--- src/rtl/mem_arbiter_pkg.sv ---
// Shared types and widths for the IF/LS Wishbone arbiter.
package mem_arbiter_pkg;

  typedef enum logic [1:0] {ARB_IDLE, ARB_REQUEST, ARB_WAIT_ACK} mem_arb_state_t;

  localparam logic OWNER_IF = 1'b0;
  localparam logic OWNER_LS = 1'b1;

  localparam int unsigned WB_AW = 32;
  localparam int unsigned WB_DW = 32;
  localparam int unsigned WB_SW = WB_DW / 8;

  function automatic int unsigned cnt_width(input int unsigned max_count);
    return (max_count < 2) ? 1 : $clog2(max_count + 1);
  endfunction

endpackage

--- src/rtl/mem_arbiter_if.sv ---
// Pipelined Wishbone B4 bundle; names are seen from the arbiter (master) side.
interface mem_arbiter_if;
  import mem_arbiter_pkg::*;

  logic [WB_AW-1:0] wb_adr_o;
  logic [WB_DW-1:0] wb_dat_o;
  logic             wb_we_o;
  logic [WB_SW-1:0] wb_sel_o;
  logic             wb_stb_o;
  logic             wb_cyc_o;
  logic [WB_DW-1:0] wb_dat_i;
  logic             wb_ack_i;
  logic             wb_stall_i;
  logic             wb_err_i;

  modport master (
    output wb_adr_o, wb_dat_o, wb_we_o, wb_sel_o, wb_stb_o, wb_cyc_o,
    input  wb_dat_i, wb_ack_i, wb_stall_i, wb_err_i
  );

  modport slave (
    input  wb_adr_o, wb_dat_o, wb_we_o, wb_sel_o, wb_stb_o, wb_cyc_o,
    output wb_dat_i, wb_ack_i, wb_stall_i, wb_err_i
  );

endinterface

--- src/rtl/mem_arbiter.sv ---
// Fixed-priority (LS over IF) arbiter for one Wishbone master port; registered outputs, stb held while stalled.
// Define MEM_ARB_TIMEOUT_EN to abort a bus cycle with err after TIMEOUT_CYCLES without a response.
module mem_arbiter
  import mem_arbiter_pkg::*;
#(
  parameter int unsigned TIMEOUT_CYCLES = 255
) (
  input  logic             clk_i,
  input  logic             rst_ni,
  input  logic             if_req_i,
  input  logic [WB_AW-1:0] if_addr_i,
  output logic             if_ack_o,
  output logic             if_err_o,
  output logic [WB_DW-1:0] if_data_o,
  input  logic             ls_req_i,
  input  logic             ls_we_i,
  input  logic [WB_SW-1:0] ls_sel_i,
  input  logic [WB_AW-1:0] ls_addr_i,
  input  logic [WB_DW-1:0] ls_data_i,
  output logic             ls_ack_o,
  output logic             ls_err_o,
  output logic [WB_DW-1:0] ls_data_o,
  mem_arbiter_if.master    wb
);

  mem_arb_state_t   r_state, w_state_nxt;
  logic             r_owner, w_owner_nxt;
  logic [WB_AW-1:0] r_adr, w_adr_nxt;
  logic [WB_DW-1:0] r_dat, w_dat_nxt;
  logic             r_we, w_we_nxt;
  logic [WB_SW-1:0] r_sel, w_sel_nxt;
  logic             r_stb, w_stb_nxt;
  logic             r_cyc, w_cyc_nxt;
  logic             r_if_ack, w_if_ack_nxt, r_if_err, w_if_err_nxt;
  logic             r_ls_ack, w_ls_ack_nxt, r_ls_err, w_ls_err_nxt;
  logic [WB_DW-1:0] r_if_data, w_if_data_nxt, r_ls_data, w_ls_data_nxt;
  logic             w_if_req, w_ls_req, w_bus_resp, w_timeout, w_done, w_done_err;

  // A requester whose completion pulse is high right now may not have dropped req yet.
  assign w_if_req   = if_req_i & ~(r_if_ack | r_if_err);
  assign w_ls_req   = ls_req_i & ~(r_ls_ack | r_ls_err);
  assign w_bus_resp = (((r_state == ARB_REQUEST) && !wb.wb_stall_i) || (r_state == ARB_WAIT_ACK))
                      && (wb.wb_ack_i || wb.wb_err_i);
  assign w_done     = w_bus_resp || w_timeout;
  assign w_done_err = (w_bus_resp && wb.wb_err_i) || w_timeout;

`ifdef MEM_ARB_TIMEOUT_EN
  localparam int unsigned CNT_W = cnt_width(TIMEOUT_CYCLES);
  logic [CNT_W-1:0] r_cnt, w_cnt_nxt;
  logic             w_busy;

  assign w_busy    = (r_state == ARB_REQUEST) || (r_state == ARB_WAIT_ACK);
  assign w_timeout = w_busy && !w_bus_resp && (r_cnt == CNT_W'(TIMEOUT_CYCLES));

  always_comb begin
    w_cnt_nxt = r_cnt;
    if (r_state == ARB_IDLE) begin
      if (w_if_req || w_ls_req) w_cnt_nxt = '0;
    end else if (w_busy && !w_done) begin
      w_cnt_nxt = r_cnt + CNT_W'(1);
    end
  end

  always_ff @(posedge clk_i) begin
    if (!rst_ni) r_cnt <= '0;
    else         r_cnt <= w_cnt_nxt;
  end
`else
  logic w_unused_timeout;
  assign w_unused_timeout = (TIMEOUT_CYCLES == 0);
  assign w_timeout        = 1'b0;
`endif

  always_comb begin
    w_state_nxt   = r_state;
    w_owner_nxt   = r_owner;
    w_adr_nxt     = r_adr;
    w_dat_nxt     = r_dat;
    w_we_nxt      = r_we;
    w_sel_nxt     = r_sel;
    w_stb_nxt     = r_stb;
    w_cyc_nxt     = r_cyc;
    w_if_ack_nxt  = 1'b0;
    w_if_err_nxt  = 1'b0;
    w_ls_ack_nxt  = 1'b0;
    w_ls_err_nxt  = 1'b0;
    w_if_data_nxt = '0;
    w_ls_data_nxt = '0;
    case (r_state)
      ARB_IDLE: begin
        if (w_ls_req || w_if_req) begin
          w_state_nxt = ARB_REQUEST;
          w_cyc_nxt   = 1'b1;
          w_stb_nxt   = 1'b1;
          if (w_ls_req) begin
            w_owner_nxt = OWNER_LS;
            w_adr_nxt   = ls_addr_i;
            w_dat_nxt   = ls_data_i;
            w_we_nxt    = ls_we_i;
            w_sel_nxt   = ls_sel_i;
          end else begin
            w_owner_nxt = OWNER_IF;
            w_adr_nxt   = if_addr_i;
            w_dat_nxt   = '0;
            w_we_nxt    = 1'b0;
            w_sel_nxt   = '1;
          end
        end
      end
      ARB_REQUEST, ARB_WAIT_ACK: begin
        if (w_done) begin
          w_state_nxt = ARB_IDLE;
          w_cyc_nxt   = 1'b0;
          w_stb_nxt   = 1'b0;
          if (r_owner == OWNER_IF) begin
            w_if_err_nxt = w_done_err;
            w_if_ack_nxt = !w_done_err;
            if (!w_done_err) w_if_data_nxt = wb.wb_dat_i;
          end else begin
            w_ls_err_nxt = w_done_err;
            w_ls_ack_nxt = !w_done_err;
            if (!w_done_err && !r_we) w_ls_data_nxt = wb.wb_dat_i;
          end
        end else if ((r_state == ARB_REQUEST) && !wb.wb_stall_i) begin
          w_stb_nxt   = 1'b0;
          w_state_nxt = ARB_WAIT_ACK;
        end
      end
      default: begin
        w_state_nxt = ARB_IDLE;
        w_cyc_nxt   = 1'b0;
        w_stb_nxt   = 1'b0;
      end
    endcase
  end

  always_ff @(posedge clk_i) begin
    if (!rst_ni) begin
      r_state   <= ARB_IDLE;
      r_owner   <= OWNER_IF;
      r_adr     <= '0;
      r_dat     <= '0;
      r_we      <= 1'b0;
      r_sel     <= '0;
      r_stb     <= 1'b0;
      r_cyc     <= 1'b0;
      r_if_ack  <= 1'b0;
      r_if_err  <= 1'b0;
      r_ls_ack  <= 1'b0;
      r_ls_err  <= 1'b0;
      r_if_data <= '0;
      r_ls_data <= '0;
    end else begin
      r_state   <= w_state_nxt;
      r_owner   <= w_owner_nxt;
      r_adr     <= w_adr_nxt;
      r_dat     <= w_dat_nxt;
      r_we      <= w_we_nxt;
      r_sel     <= w_sel_nxt;
      r_stb     <= w_stb_nxt;
      r_cyc     <= w_cyc_nxt;
      r_if_ack  <= w_if_ack_nxt;
      r_if_err  <= w_if_err_nxt;
      r_ls_ack  <= w_ls_ack_nxt;
      r_ls_err  <= w_ls_err_nxt;
      r_if_data <= w_if_data_nxt;
      r_ls_data <= w_ls_data_nxt;
    end
  end

  assign wb.wb_adr_o = r_adr;
  assign wb.wb_dat_o = r_dat;
  assign wb.wb_we_o  = r_we;
  assign wb.wb_sel_o = r_sel;
  assign wb.wb_stb_o = r_stb;
  assign wb.wb_cyc_o = r_cyc;
  assign if_ack_o    = r_if_ack;
  assign if_err_o    = r_if_err;
  assign if_data_o   = r_if_data;
  assign ls_ack_o    = r_ls_ack;
  assign ls_err_o    = r_ls_err;
  assign ls_data_o   = r_ls_data;

endmodule

--- src/flat_wrapper.sv ---
// flat-port wrapper written by rule: the top's interface ports become plain ports
module mem_arbiter_flat import mem_arbiter_pkg::*;
#(
  parameter int unsigned TIMEOUT_CYCLES = 255
)
  (clk_i, rst_ni, if_req_i, if_addr_i, if_ack_o, if_err_o, if_data_o, ls_req_i, ls_we_i, ls_sel_i, ls_addr_i, ls_data_i, ls_ack_o, ls_err_o, ls_data_o, wb_wb_adr_o, wb_wb_dat_o, wb_wb_we_o, wb_wb_sel_o, wb_wb_stb_o, wb_wb_cyc_o, wb_wb_dat_i, wb_wb_ack_i, wb_wb_stall_i, wb_wb_err_i);
  mem_arbiter_if wb_i ();
  input  logic clk_i;
  input  logic rst_ni;
  input  logic if_req_i;
  input  logic [WB_AW-1:0] if_addr_i;
  output logic if_ack_o;
  output logic if_err_o;
  output logic [WB_DW-1:0] if_data_o;
  input  logic ls_req_i;
  input  logic ls_we_i;
  input  logic [WB_SW-1:0] ls_sel_i;
  input  logic [WB_AW-1:0] ls_addr_i;
  input  logic [WB_DW-1:0] ls_data_i;
  output logic ls_ack_o;
  output logic ls_err_o;
  output logic [WB_DW-1:0] ls_data_o;
  output wire logic [$bits(wb_i.wb_adr_o)-1:0] wb_wb_adr_o;
  output wire logic [$bits(wb_i.wb_dat_o)-1:0] wb_wb_dat_o;
  output wire logic [$bits(wb_i.wb_we_o)-1:0] wb_wb_we_o;
  output wire logic [$bits(wb_i.wb_sel_o)-1:0] wb_wb_sel_o;
  output wire logic [$bits(wb_i.wb_stb_o)-1:0] wb_wb_stb_o;
  output wire logic [$bits(wb_i.wb_cyc_o)-1:0] wb_wb_cyc_o;
  input wire logic [$bits(wb_i.wb_dat_i)-1:0] wb_wb_dat_i;
  input wire logic [$bits(wb_i.wb_ack_i)-1:0] wb_wb_ack_i;
  input wire logic [$bits(wb_i.wb_stall_i)-1:0] wb_wb_stall_i;
  input wire logic [$bits(wb_i.wb_err_i)-1:0] wb_wb_err_i;
  assign wb_wb_adr_o = wb_i.wb_adr_o;
  assign wb_wb_dat_o = wb_i.wb_dat_o;
  assign wb_wb_we_o = wb_i.wb_we_o;
  assign wb_wb_sel_o = wb_i.wb_sel_o;
  assign wb_wb_stb_o = wb_i.wb_stb_o;
  assign wb_wb_cyc_o = wb_i.wb_cyc_o;
  assign wb_i.wb_dat_i = wb_wb_dat_i;
  assign wb_i.wb_ack_i = wb_wb_ack_i;
  assign wb_i.wb_stall_i = wb_wb_stall_i;
  assign wb_i.wb_err_i = wb_wb_err_i;
  mem_arbiter #(.TIMEOUT_CYCLES(TIMEOUT_CYCLES)) u_core (.clk_i(clk_i), .rst_ni(rst_ni), .if_req_i(if_req_i), .if_addr_i(if_addr_i), .if_ack_o(if_ack_o), .if_err_o(if_err_o), .if_data_o(if_data_o), .ls_req_i(ls_req_i), .ls_we_i(ls_we_i), .ls_sel_i(ls_sel_i), .ls_addr_i(ls_addr_i), .ls_data_i(ls_data_i), .ls_ack_o(ls_ack_o), .ls_err_o(ls_err_o), .ls_data_o(ls_data_o), .wb(wb_i));
endmodule
--- config.mk ---
export PLATFORM = ihp-sg13g2
export DESIGN_NAME = mem_arbiter_flat
export DESIGN_NICKNAME = d
export VERILOG_FILES = /design/src/rtl/mem_arbiter_pkg.sv /design/src/rtl/mem_arbiter_if.sv /design/src/rtl/mem_arbiter.sv /design/src/flat_wrapper.sv
export SDC_FILE = /design/constraint.sdc
export NUM_CORES = 1
export LEC_CHECK = 0
export BUFFER_PORTS_ARGS = -buffer_cell sg13g2_buf_2
export CORE_ASPECT_RATIO = 1.4
export CORE_MARGIN = 22
export CORE_UTILIZATION = 45
export DETAILED_ROUTE_END_ITERATION = 8
export GPL_TIMING_DRIVEN = 0
export PLACE_DENSITY = 0.76
export SLEW_MARGIN = 30
export SYNTH_ARGS = -nofsm -noshare
export SYNTH_HDL_FRONTEND = slang
export SYNTH_SLANG_ARGS = --single-unit
--- constraint.sdc ---
create_clock -name clk_i -period 1.6 [get_ports clk_i]
set_input_delay 0.32 -clock clk_i [delete_from_list [all_inputs] [get_ports clk_i]]
set_output_delay 0.32 -clock clk_i [all_outputs]
set_load 0.005 [all_outputs]
==> flow_summary_export.csv, run 1 <==
group,metric,value,unit
placement,dp_hpwl,23600,um
timing,hold_ws,0.103,ns
yosys,yosysUniqueCellTypes,27,
yosys,ys_warn_count,1,
timing,fin_crit_sh,90.4,%
finish,drive_gt1_share,32.4,%
die,rows,48,
critical_path,r2r_start,"u_core.r_state[0]$_SDFFE_PN0P_",
critical_path,path_cells,"nor2_1, buf_2, buf_1, and4_1, buf_2, buf_1, buf_1, nand2_1, o21ai_1",
status,violations,"max-fanout violations",
critical_path,critPathLaunchType,"flop",
job,cap_violations,0,
critical_path,startpoint,"u_core.r_state[0]$_SDFFE_PN0P_",
yosys,syn_area_per_cell,19.2,um^2
timing,slew_violations,0,
detailed_routing,first_pass_iters,6,
clock_tree,holdBufCountCts,0,
finish,area_growth,49.7,%
timing,slew_headroom,89.0,%
die,pin_count,279,
timing,skew,0.00407,ns
clock_tree,cts_tree,"done",
timing,worst_pin_slew,0.276,ns
yosys,syn_area,10800,um^2
critical_path,slowest_delay,0.21,ns
yosys,yosys.area.top_type_share,63.9,%
timing,fanout_violations,1,
status,status,"complete, but fails checks",
die,initial_core_util,45.7,%
timing,setup_ws,0.154,ns
timing,timing.setup.tns,0,ns
power,powerDensity,615,nW/um^2
critical_path,endpoint_kind,"flop",
clock_tree,path_clk_slew,0.03,ns
timing,rsz0062_at_grt,"no",
detailed_routing,vias,5323,
critical_path,path_max_fanout,8,
clock_tree,clock-root-buffer,"buf_8",
die,die_x,175,um
placement,place_ws,-0.0647,ns
clock_tree,cts-htree-levels,5,
power,total_power,0.00997,W
finish,stdcell_count,1079,
detailed_routing,drtIter0Drc,341,
timing,setup_viol,0,
yosys,synth_mux_area_share,5.55,%
yosys,yosys.area.top_type,"dfrbpq_1",
critical_path,crit_family,"buffers and inverters",
critical_path,crit_required,1.83,ns
die,coreArea,23700,um^2
power,peakVddDrop,8.42,mV
global_routing,grt_pass1_vias,5342,
die,chipHeight,227,um
hold_path,hold_class,"input pin to flop",
yosys,yosys.area_share.xor_xnor,0,%
critical_path,cp_data_arrival_time,1.67,ns
placement,dp.cells,1016,
detailed_routing,postRouteAntennaNets,0,
placement,numPortBuffers,277,
global_routing,grt_usage,9.79,%
critical_path,worstSetupPathType,"flop to flop",
critical_path,crit_path_frequent_cell,"buf_1",
clock_tree,cts_sinks,141,
yosys,netlist_instances,564,
clock_tree,cts_buffer_depth,3,
yosys,synthTopCellsByArea,"dfrbpq_1 64%, mux2_1 5.4%, nand2_1 4.5%",
detailed_routing,wl_metal2,16400,um
finish,layout.nets,1208,
global_routing,grt_max_degree,17,
clock_tree,cts_made_buffers,49,
die,die-area,39800,um^2
detailed_routing,drt_wl_total,29100,um
yosys,yosys_register_bits,141,
critical_path,crit_slowest_cell,"dfrbpq_1",
hold_path,min_from,"wb_wb_ack_i",
yosys,synth_comb_area_leader,"simple AND/OR/NAND/NOR gates",
critical_path,crit_buf_inv,5,
die,n_tap_cell,0,
yosys,synth_compound_area_share,7.29,%
detailed_routing,metal3_length,12200,um
detailed_routing,viasPerCell,4.93,
timing,layout_min_cycle_time,1.45,ns
clock_tree,clock_latency,0.36,ns
global_routing,grt_pass1_wl,41900,um
timing,hold_viol,0,
detailed_routing,route.metal4.wl,576,um
critical_path,r2r_setup_slack,0.15,ns
finish,antenna_cells,0,
yosys,yosysSeqAreaShare,63.9,%
power,p_leak,587,nW
detailed_routing,route.detailed.drc,0,
global_routing,antenna_found_initial,0,
timing,fmax,692,MHz
global_routing,grt-ovfl-total,0,
placement,gp_congestion,0.617,
yosys,synthSimpleGateAreaFrac,15.6,%
detailed_routing,routedWlPerCell,27.0,um
==> power by group <==
part / switching (W) / internal (W)
clock network: 0.00126 / 0.00298
registers: 0.0000570 / 0.00500
logic: 0.000355 / 0.000320
total: 0.00167 / 0.00830
==> flip-flops by register name, summed over array words and instances (netlist names) <==
signal	flops
u_core.r_owner	1
u_core.wb.wb_dat_o	32
u_core.if_data_o	32
u_core.r_state	2
u_core.ls_ack_o	1
u_core.wb.wb_adr_o	32
u_core.wb.wb_we_o	1
u_core.if_err_o	1
u_core.ls_err_o	1
u_core.if_ack_o	1
u_core.wb.wb_cyc_o	1
u_core.wb.wb_sel_o	4
u_core.ls_data_o	32
==> final timing paths <==
kind                                                       endpoint  depth (start not counted)
worst max-delay path            u_core.wb.wb_dat_o[17]$_SDFFE_PN0P_                          9
worst min register to register           u_core.if_err_o$_SDFF_PP0_                          1
worst max register to register  u_core.wb.wb_dat_o[17]$_SDFFE_PN0P_                          9
worst min-delay path                 u_core.r_state[1]$_SDFFE_PN0P_                          2
==> worst reg2reg max path: stages, from the launching register on <==
cell      delay, ns
dfrbpq_1       0.21
nor2_1         0.09
buf_2          0.10
buf_1          0.15
and4_1         0.19
buf_2          0.12
buf_1          0.11
buf_1          0.18
nand2_1        0.10
o21ai_1        0.05
==> cell usage in the layout (no fill, tap or decap), types with 3 or more instances in the layout <==
cell type and count:
a22oi_1 33, dfrbpq_1 141, nor2_1 7, buf_2 293, o21ai_1 40, and2_1 33, tiehi 141, mux2_1 32
inv_1 94, and3_1 24, nand2_1 67, buf_16 16, nand2b_1 3, nand3b_1 3, buf_8 37, nor3_1 41
buf_1 58, a21oi_1 6
==> layer usage <==
layer	part of all wire, %	vias up	global-route usage [%]
Metal5	0.024	-	0
Metal4	2.0	6	0.103
Metal3	42	103	14.2
Metal2	56	2376	26.3
Metal1	-	2838	-
==> through the flow <==
stage          utilization [%]  instance area, um^2
2_1_floorplan                -                11800
3_3_place_gp              60.6                14300
3_5_place_dp              61.6                14600
4_1_cts                   68.3                16200
5_1_grt                   68.4                16200
6_report                  68.4                16200
==> cells by family (layout without fill, tap and decap cells) <==
| logic type | Yosys count | in the layout |
|---|---|---|
| AOI/OAI and AO/OA | 80 | 80 |
| buffers and inverters | 123 | 498 |
| DFF | 141 | 141 |
| muxes | 33 | 33 |
| other | 1 | 141 |
| and+or+nand+nor | 186 | 186 |
==> Yosys cell counts (all sizes together) <==
cell type  number
o21ai          40
or4             1
nand3b          3
and3           24
nand3           1
and4            1
dfrbpq        141
buf            42
nor2            7
nor4            2
a22oi          33
nor3           42
or2             1
tiehi           1
inv            81
nand2b          4
and2           33
nand2          67
a21oi           6
mux2           33
a21o            1
==> timing repair <==
| action | in CTS | in global routing |
|---|---|---|
| setup buffers | 0 | 1 |
| endpoints found under the setup margin | 0 | 6 |
| gates resized for setup | 0 | 0 |
| hold endpoints to repair | 0 | 0 |
==> area by class of cell <==
cell class	instances	area (um^2)
Fill cell	1140	7490
Sequential cell	141	6910
Multi-Input combinational cell	299	3080
Timing Repair Buffer	313	2790
Clock buffer	49	1500
Tie cell	141	1020
Inverter	81	441
Buffer	42	383
Clock inverter	13	70.8
No activity file was read; power rests on OpenSTA's default activity.
==> inputs of run 2 (changes only) <==
Settings changed: CORE_UTILIZATION 45 to 49, PLACE_DENSITY 0.76 to 0.82.
==> run 2 against run 1 <==
The run still ends with max-fanout violations unresolved. Setup slack gained 0.0052 ns. Maximum frequency is 0.36% higher. Global-route usage is 0.87 points higher. Via count rose by 1.4%. Clock power is 2% higher.
==> flow_summary_export.csv, run 2 (same netlist as run 1, synthesis figures left out) <==
group,metric,value,unit
placement,dp.cells,1016,
die,rows,46,
timing,timing.setup.tns,0,ns
critical_path,cp_data_arrival_time,1.66,ns
die,pin_count,279,
detailed_routing,vias,5399,
placement,numPortBuffers,277,
detailed_routing,drt_wl_total,30200,um
clock_tree,path_clk_slew,0.03,ns
die,initial_core_util,49.7,%
power,p_leak,474,nW
detailed_routing,drtIter0Drc,234,
clock_tree,cts_sinks,141,
detailed_routing,viasPerCell,5.00,
global_routing,grt-ovfl-total,0,
clock_tree,clock_latency,0.37,ns
timing,worst_pin_slew,0.285,ns
clock_tree,cts_buffer_depth,3,
power,total_power,0.0100,W
timing,rsz0062_at_grt,"no",
timing,skew,0.0154,ns
die,die-area,37300,um^2
timing,fmax,694,MHz
critical_path,worstSetupPathType,"flop to flop",
finish,area_growth,49.7,%
critical_path,path_max_fanout,8,
clock_tree,cts_made_buffers,49,
critical_path,crit_required,1.82,ns
timing,hold_viol,0,
timing,fanout_violations,1,
finish,stdcell_count,1079,
clock_tree,clock-root-buffer,"buf_8",
detailed_routing,postRouteAntennaNets,0,
placement,dp_hpwl,23300,um
global_routing,antenna_found_initial,0,
detailed_routing,route.detailed.drc,0,
placement,gp_congestion,0.609,
finish,layout_common_cells,"293 x buf_2, 141 x dfrbpq_1, 141 x tiehi",
global_routing,grt_pass1_vias,5436,
global_routing,grt_pass1_wl,42800,um
finish,layout.nets,1208,
timing,setup_viol,0,
job,cap_violations,0,
power,powerDensity,619,nW/um^2
clock_tree,holdBufCountCts,0,
finish,drive_gt1_share,32.4,%
die,n_tap_cell,0,
die,die_x,170,um
global_routing,grt_max_degree,17,
status,violations,"max-fanout violations",
timing,layout_min_cycle_time,1.44,ns
power,peakVddDrop,13.1,mV
timing,slew_headroom,88.6,%
timing,fin_crit_sh,90.0,%
critical_path,critPathLaunchType,"flop",
detailed_routing,routedWlPerCell,28.0,um
clock_tree,cts-htree-levels,5,
timing,setup_ws,0.159,ns
global_routing,grt_usage,10.7,%
hold_path,hold_class,"input pin to flop",
detailed_routing,first_pass_iters,4,
die,chipHeight,220,um
finish,mostFrequentLayoutCell,"buf_2",
critical_path,endpoint_kind,"flop",
finish,antenna_cells,0,
timing,hold_ws,0.111,ns
status,status,"complete, but fails checks",
placement,place_ws,-0.0762,ns
die,coreArea,21800,um^2
clock_tree,cts_tree,"done",
timing,slew_violations,0,
[run 2: metrics by stage]
stage	util, %	area, um^2
after floorplan	-	11800
after global placement	65.9	14300
after detailed placement	67.0	14600
after CTS	74.3	16200
after global routing	74.4	16200
final	74.4	16200
[run 2: worst paths after layout]
path / start / to / slack [ns] / cells past startpoint
max: u_core.r_state[0]$_SDFFE_PN0P_ / u_core.wb.wb_dat_o[28]$_SDFFE_PN0P_ / 0.16 / 9
min: wb_wb_ack_i / u_core.r_state[1]$_SDFFE_PN0P_ / 0.11 / 2
max reg2reg: u_core.r_state[0]$_SDFFE_PN0P_ / u_core.wb.wb_dat_o[28]$_SDFFE_PN0P_ / 0.16 / 9
min reg2reg: u_core.r_owner$_SDFFE_PN0P_ / u_core.if_err_o$_SDFF_PP0_ / 0.28 / 1
[run 2: routing by layer]
| metal | vias to the layer above | GRT usage, % | wire (um) |
|---|---|---|---|
| Metal3 | 155 | 15.5 | 12700 |
| Metal2 | 2417 | 28.4 | 16400 |
| Metal1 | 2825 | - | - |
| Metal5 | - | 0 | 13 |
| Metal4 | 2 | 0.193 | 1090 |
[run 2: final cells by class]
class	instances	area [um^2]
sequential	141	6910
fill	950	5580
multi-input combinational	299	3080
timing repair buffer	313	2790
clock buffer	49	1500
tie	141	1020
inverter	81	441
buffer	42	383
clock inverter	13	70.8
[run 2: worst max-delay path, cell delays in order, from the launching register on]
cell and delay (ns):
dfrbpq_1 0.22, nor2_1 0.08, buf_2 0.09, buf_1 0.17
and4_1 0.19, buf_2 0.12, buf_1 0.12, buf_1 0.18
nand2_1 0.09, o21ai_1 0.05
[run 2: timing repair]
item / 4_1_cts / 5_1_grt
resized for setup: 0 / 0
setup endpoints to repair: 0 / 11
setup buffers: 0 / 1
[run 2: where the power goes]
group	internal [W]	switching, W
Combinational	0.000320	0.000356
Clock	0.00298	0.00132
Sequential	0.00500	0.0000555
==> inputs of run 3 (changes only) <==
Settings changed: CORE_UTILIZATION 49 to 40, PLACE_DENSITY 0.82 to 0.69, SKIP_CTS_REPAIR_TIMING set to 1.
==> run 3 against run 2 <==
The flow still finishes with violations (max-fanout violations). Clock power shrank 0.9%. Sequential power barely moved. Hold slack worse by 0.025 ns. Register-to-register slack better by 0.08 ns. Die area rose by 17%. Sequential share of layout area about the same. Setup slack gained 0.079 ns. Largest power group unchanged. Via count is 2.8% lower. Global-route usage shrank 1.7 points. Maximum frequency rose by 5.8%. Cell area about the same. Critical path depth fell by 3.
==> flow_summary_export.csv, run 3 (same netlist as run 1, synthesis figures left out) <==
group,metric,value,unit
status,status,"complete, but fails checks",
status,violations,"max-fanout violations",
critical_path,critPathLaunchType,"flop",
power,peakVddDrop,6.59,mV
die,pin_count,279,
global_routing,antenna_found_initial,0,
power,powerDensity,616,nW/um^2
clock_tree,path_clk_slew,0.03,ns
timing,setup_viol,0,
critical_path,rr_endpoint,"u_core.wb.wb_adr_o[20]$_SDFFE_PN0P_",
finish,utilization,60.6,%
die,chipHeight,239,um
detailed_routing,route.metal4.wl,784,um
timing,skew,0.0213,ns
critical_path,crit_required,1.83,ns
clock_tree,cts-htree-levels,5,
global_routing,grt_max_degree,17,
critical_path,startpoint,"u_core.ls_ack_o$_SDFF_PN0_",
global_routing,grt-ovfl-total,0,
placement,dp_hpwl,23600,um
global_routing,grt_pass1_vias,5398,
detailed_routing,vias,5246,
die,n_tap_cell,0,
die,die_x,183,um
detailed_routing,drtIter0Drc,257,
die,initial_core_util,40.5,%
timing,timing.setup.tns,0,ns
job,cap_violations,0,
critical_path,path_max_fanout,8,
critical_path,cp_data_arrival_time,1.59,ns
detailed_routing,route.detailed.drc,0,
critical_path,endpoint_kind,"flop",
timing,slew_violations,0,
timing,worst_pin_slew,0.282,ns
clock_tree,cts_made_buffers,49,
clock_tree,cts_tree,"done",
clock_tree,clock_latency,0.38,ns
global_routing,grt_usage,8.92,%
timing,hold_viol,0,
detailed_routing,first_pass_iters,4,
die,rows,51,
detailed_routing,postRouteAntennaNets,0,
timing,slew_headroom,88.8,%
placement,numPortBuffers,277,
finish,mostFrequentLayoutCell,"buf_2",
detailed_routing,viasPerCell,4.86,
critical_path,endpoint,"u_core.wb.wb_adr_o[20]$_SDFFE_PN0P_",
global_routing,grt_pass1_wl,42200,um
finish,layout_common_cells,"297 x buf_2, 141 x dfrbpq_1, 141 x tiehi",
clock_tree,clock-root-buffer,"buf_8",
placement,place_ws,-0.122,ns
detailed_routing,drt_wl_total,29000,um
die,coreArea,26700,um^2
critical_path,r2r_cells,6,
detailed_routing,routedWlPerCell,26.8,um
finish,layout.nets,1209,
critical_path,r2r_start,"u_core.ls_ack_o$_SDFF_PN0_",
detailed_routing,metal3_length,12200,um
die,die-area,43700,um^2
placement,gp_congestion,0.606,
finish,drive_gt1_share,32.8,%
timing,layout_min_cycle_time,1.36,ns
finish,antenna_cells,0,
hold_path,hold_class,"input pin to flop",
timing,fmax,734,MHz
timing,rsz0062_at_grt,"no",
critical_path,worstSetupPathType,"flop to flop",
detailed_routing,wl_metal2,16000,um
power,p_leak,764,nW
detailed_routing,top_layer,"Metal4",
critical_path,r2r_setup_slack,0.24,ns
finish,area_growth,49.9,%
clock_tree,cts_sinks,141,
timing,fin_crit_sh,85.1,%
timing,fanout_violations,1,
timing,setup_ws,0.238,ns
clock_tree,cts_buffer_depth,3,
[run 3: power by group]
part | switching [W] | internal (W) | total, W
combinational | 0.000348 | 0.000322 | 0.000670
sequential | 0.0000553 | 0.00500 | 0.00505
clock | 0.00128 | 0.00299 | 0.00427
total | 0.00169 | 0.00830 | 0.00999
[run 3: worst min path at each step]
stage / startpoint / endpoint / slack (ns) / cells after the start
2_1_floorplan: u_core.r_owner$_SDFFE_PN0P_ / u_core.if_err_o$_SDFF_PP0_ / 0.26 / 1
3_3_place_gp: u_core.r_owner$_SDFFE_PN0P_ / u_core.if_err_o$_SDFF_PP0_ / 0.27 / 1
3_5_place_dp: u_core.r_owner$_SDFFE_PN0P_ / u_core.if_err_o$_SDFF_PP0_ / 0.27 / 1
4_1_cts: wb_wb_ack_i / u_core.r_state[1]$_SDFFE_PN0P_ / 0.08 / 2
5_1_grt: wb_wb_ack_i / u_core.r_state[1]$_SDFFE_PN0P_ / 0.0006 / 2
6_report: wb_wb_ack_i / u_core.r_state[1]$_SDFFE_PN0P_ / 0.09 / 2
[run 3: worst max-delay path, cell delays in order, from the launching register on]
cell	delay, ns
dfrbpq_1	0.18
nor2_1	0.16
nand2_1	0.26
buf_2	0.16
buf_1	0.19
mux2_1	0.18
a22oi_1	0.09
[run 3: cell type report]
class                           instances  area [um^2]
Fill cell                            1430        10500
Tie cell                              141         1020
Sequential cell                       141         6910
Clock buffer                           49         1500
Clock inverter                         13         70.8
Multi-Input combinational cell        299         3080
Buffer                                 42          383
Timing Repair Buffer                  314         2810
Inverter                               81          441
[run 3: through the flow]
stage	cell area, um^2	hold slack, ns	std cells	power (W)
2_1_floorplan	11800	0.255	704	0.00538
3_3_place_gp	14300	0.267	981	0.00572
3_5_place_dp	14600	0.271	1016	0.00576
4_1_cts	16200	0.0761	1078	0.0100
5_1_grt	16200	0.000624	1080	0.0103
6_report	16200	0.0857	1080	0.00999
[run 3: layer usage]
| layer | up-vias | global-route usage [%] |
|---|---|---|
| Metal5 | - | 0 |
| Metal4 | 0 | 0.235 |
| Metal3 | 94 | 12.9 |
| Metal2 | 2328 | 23.8 |
| Metal1 | 2824 | - |
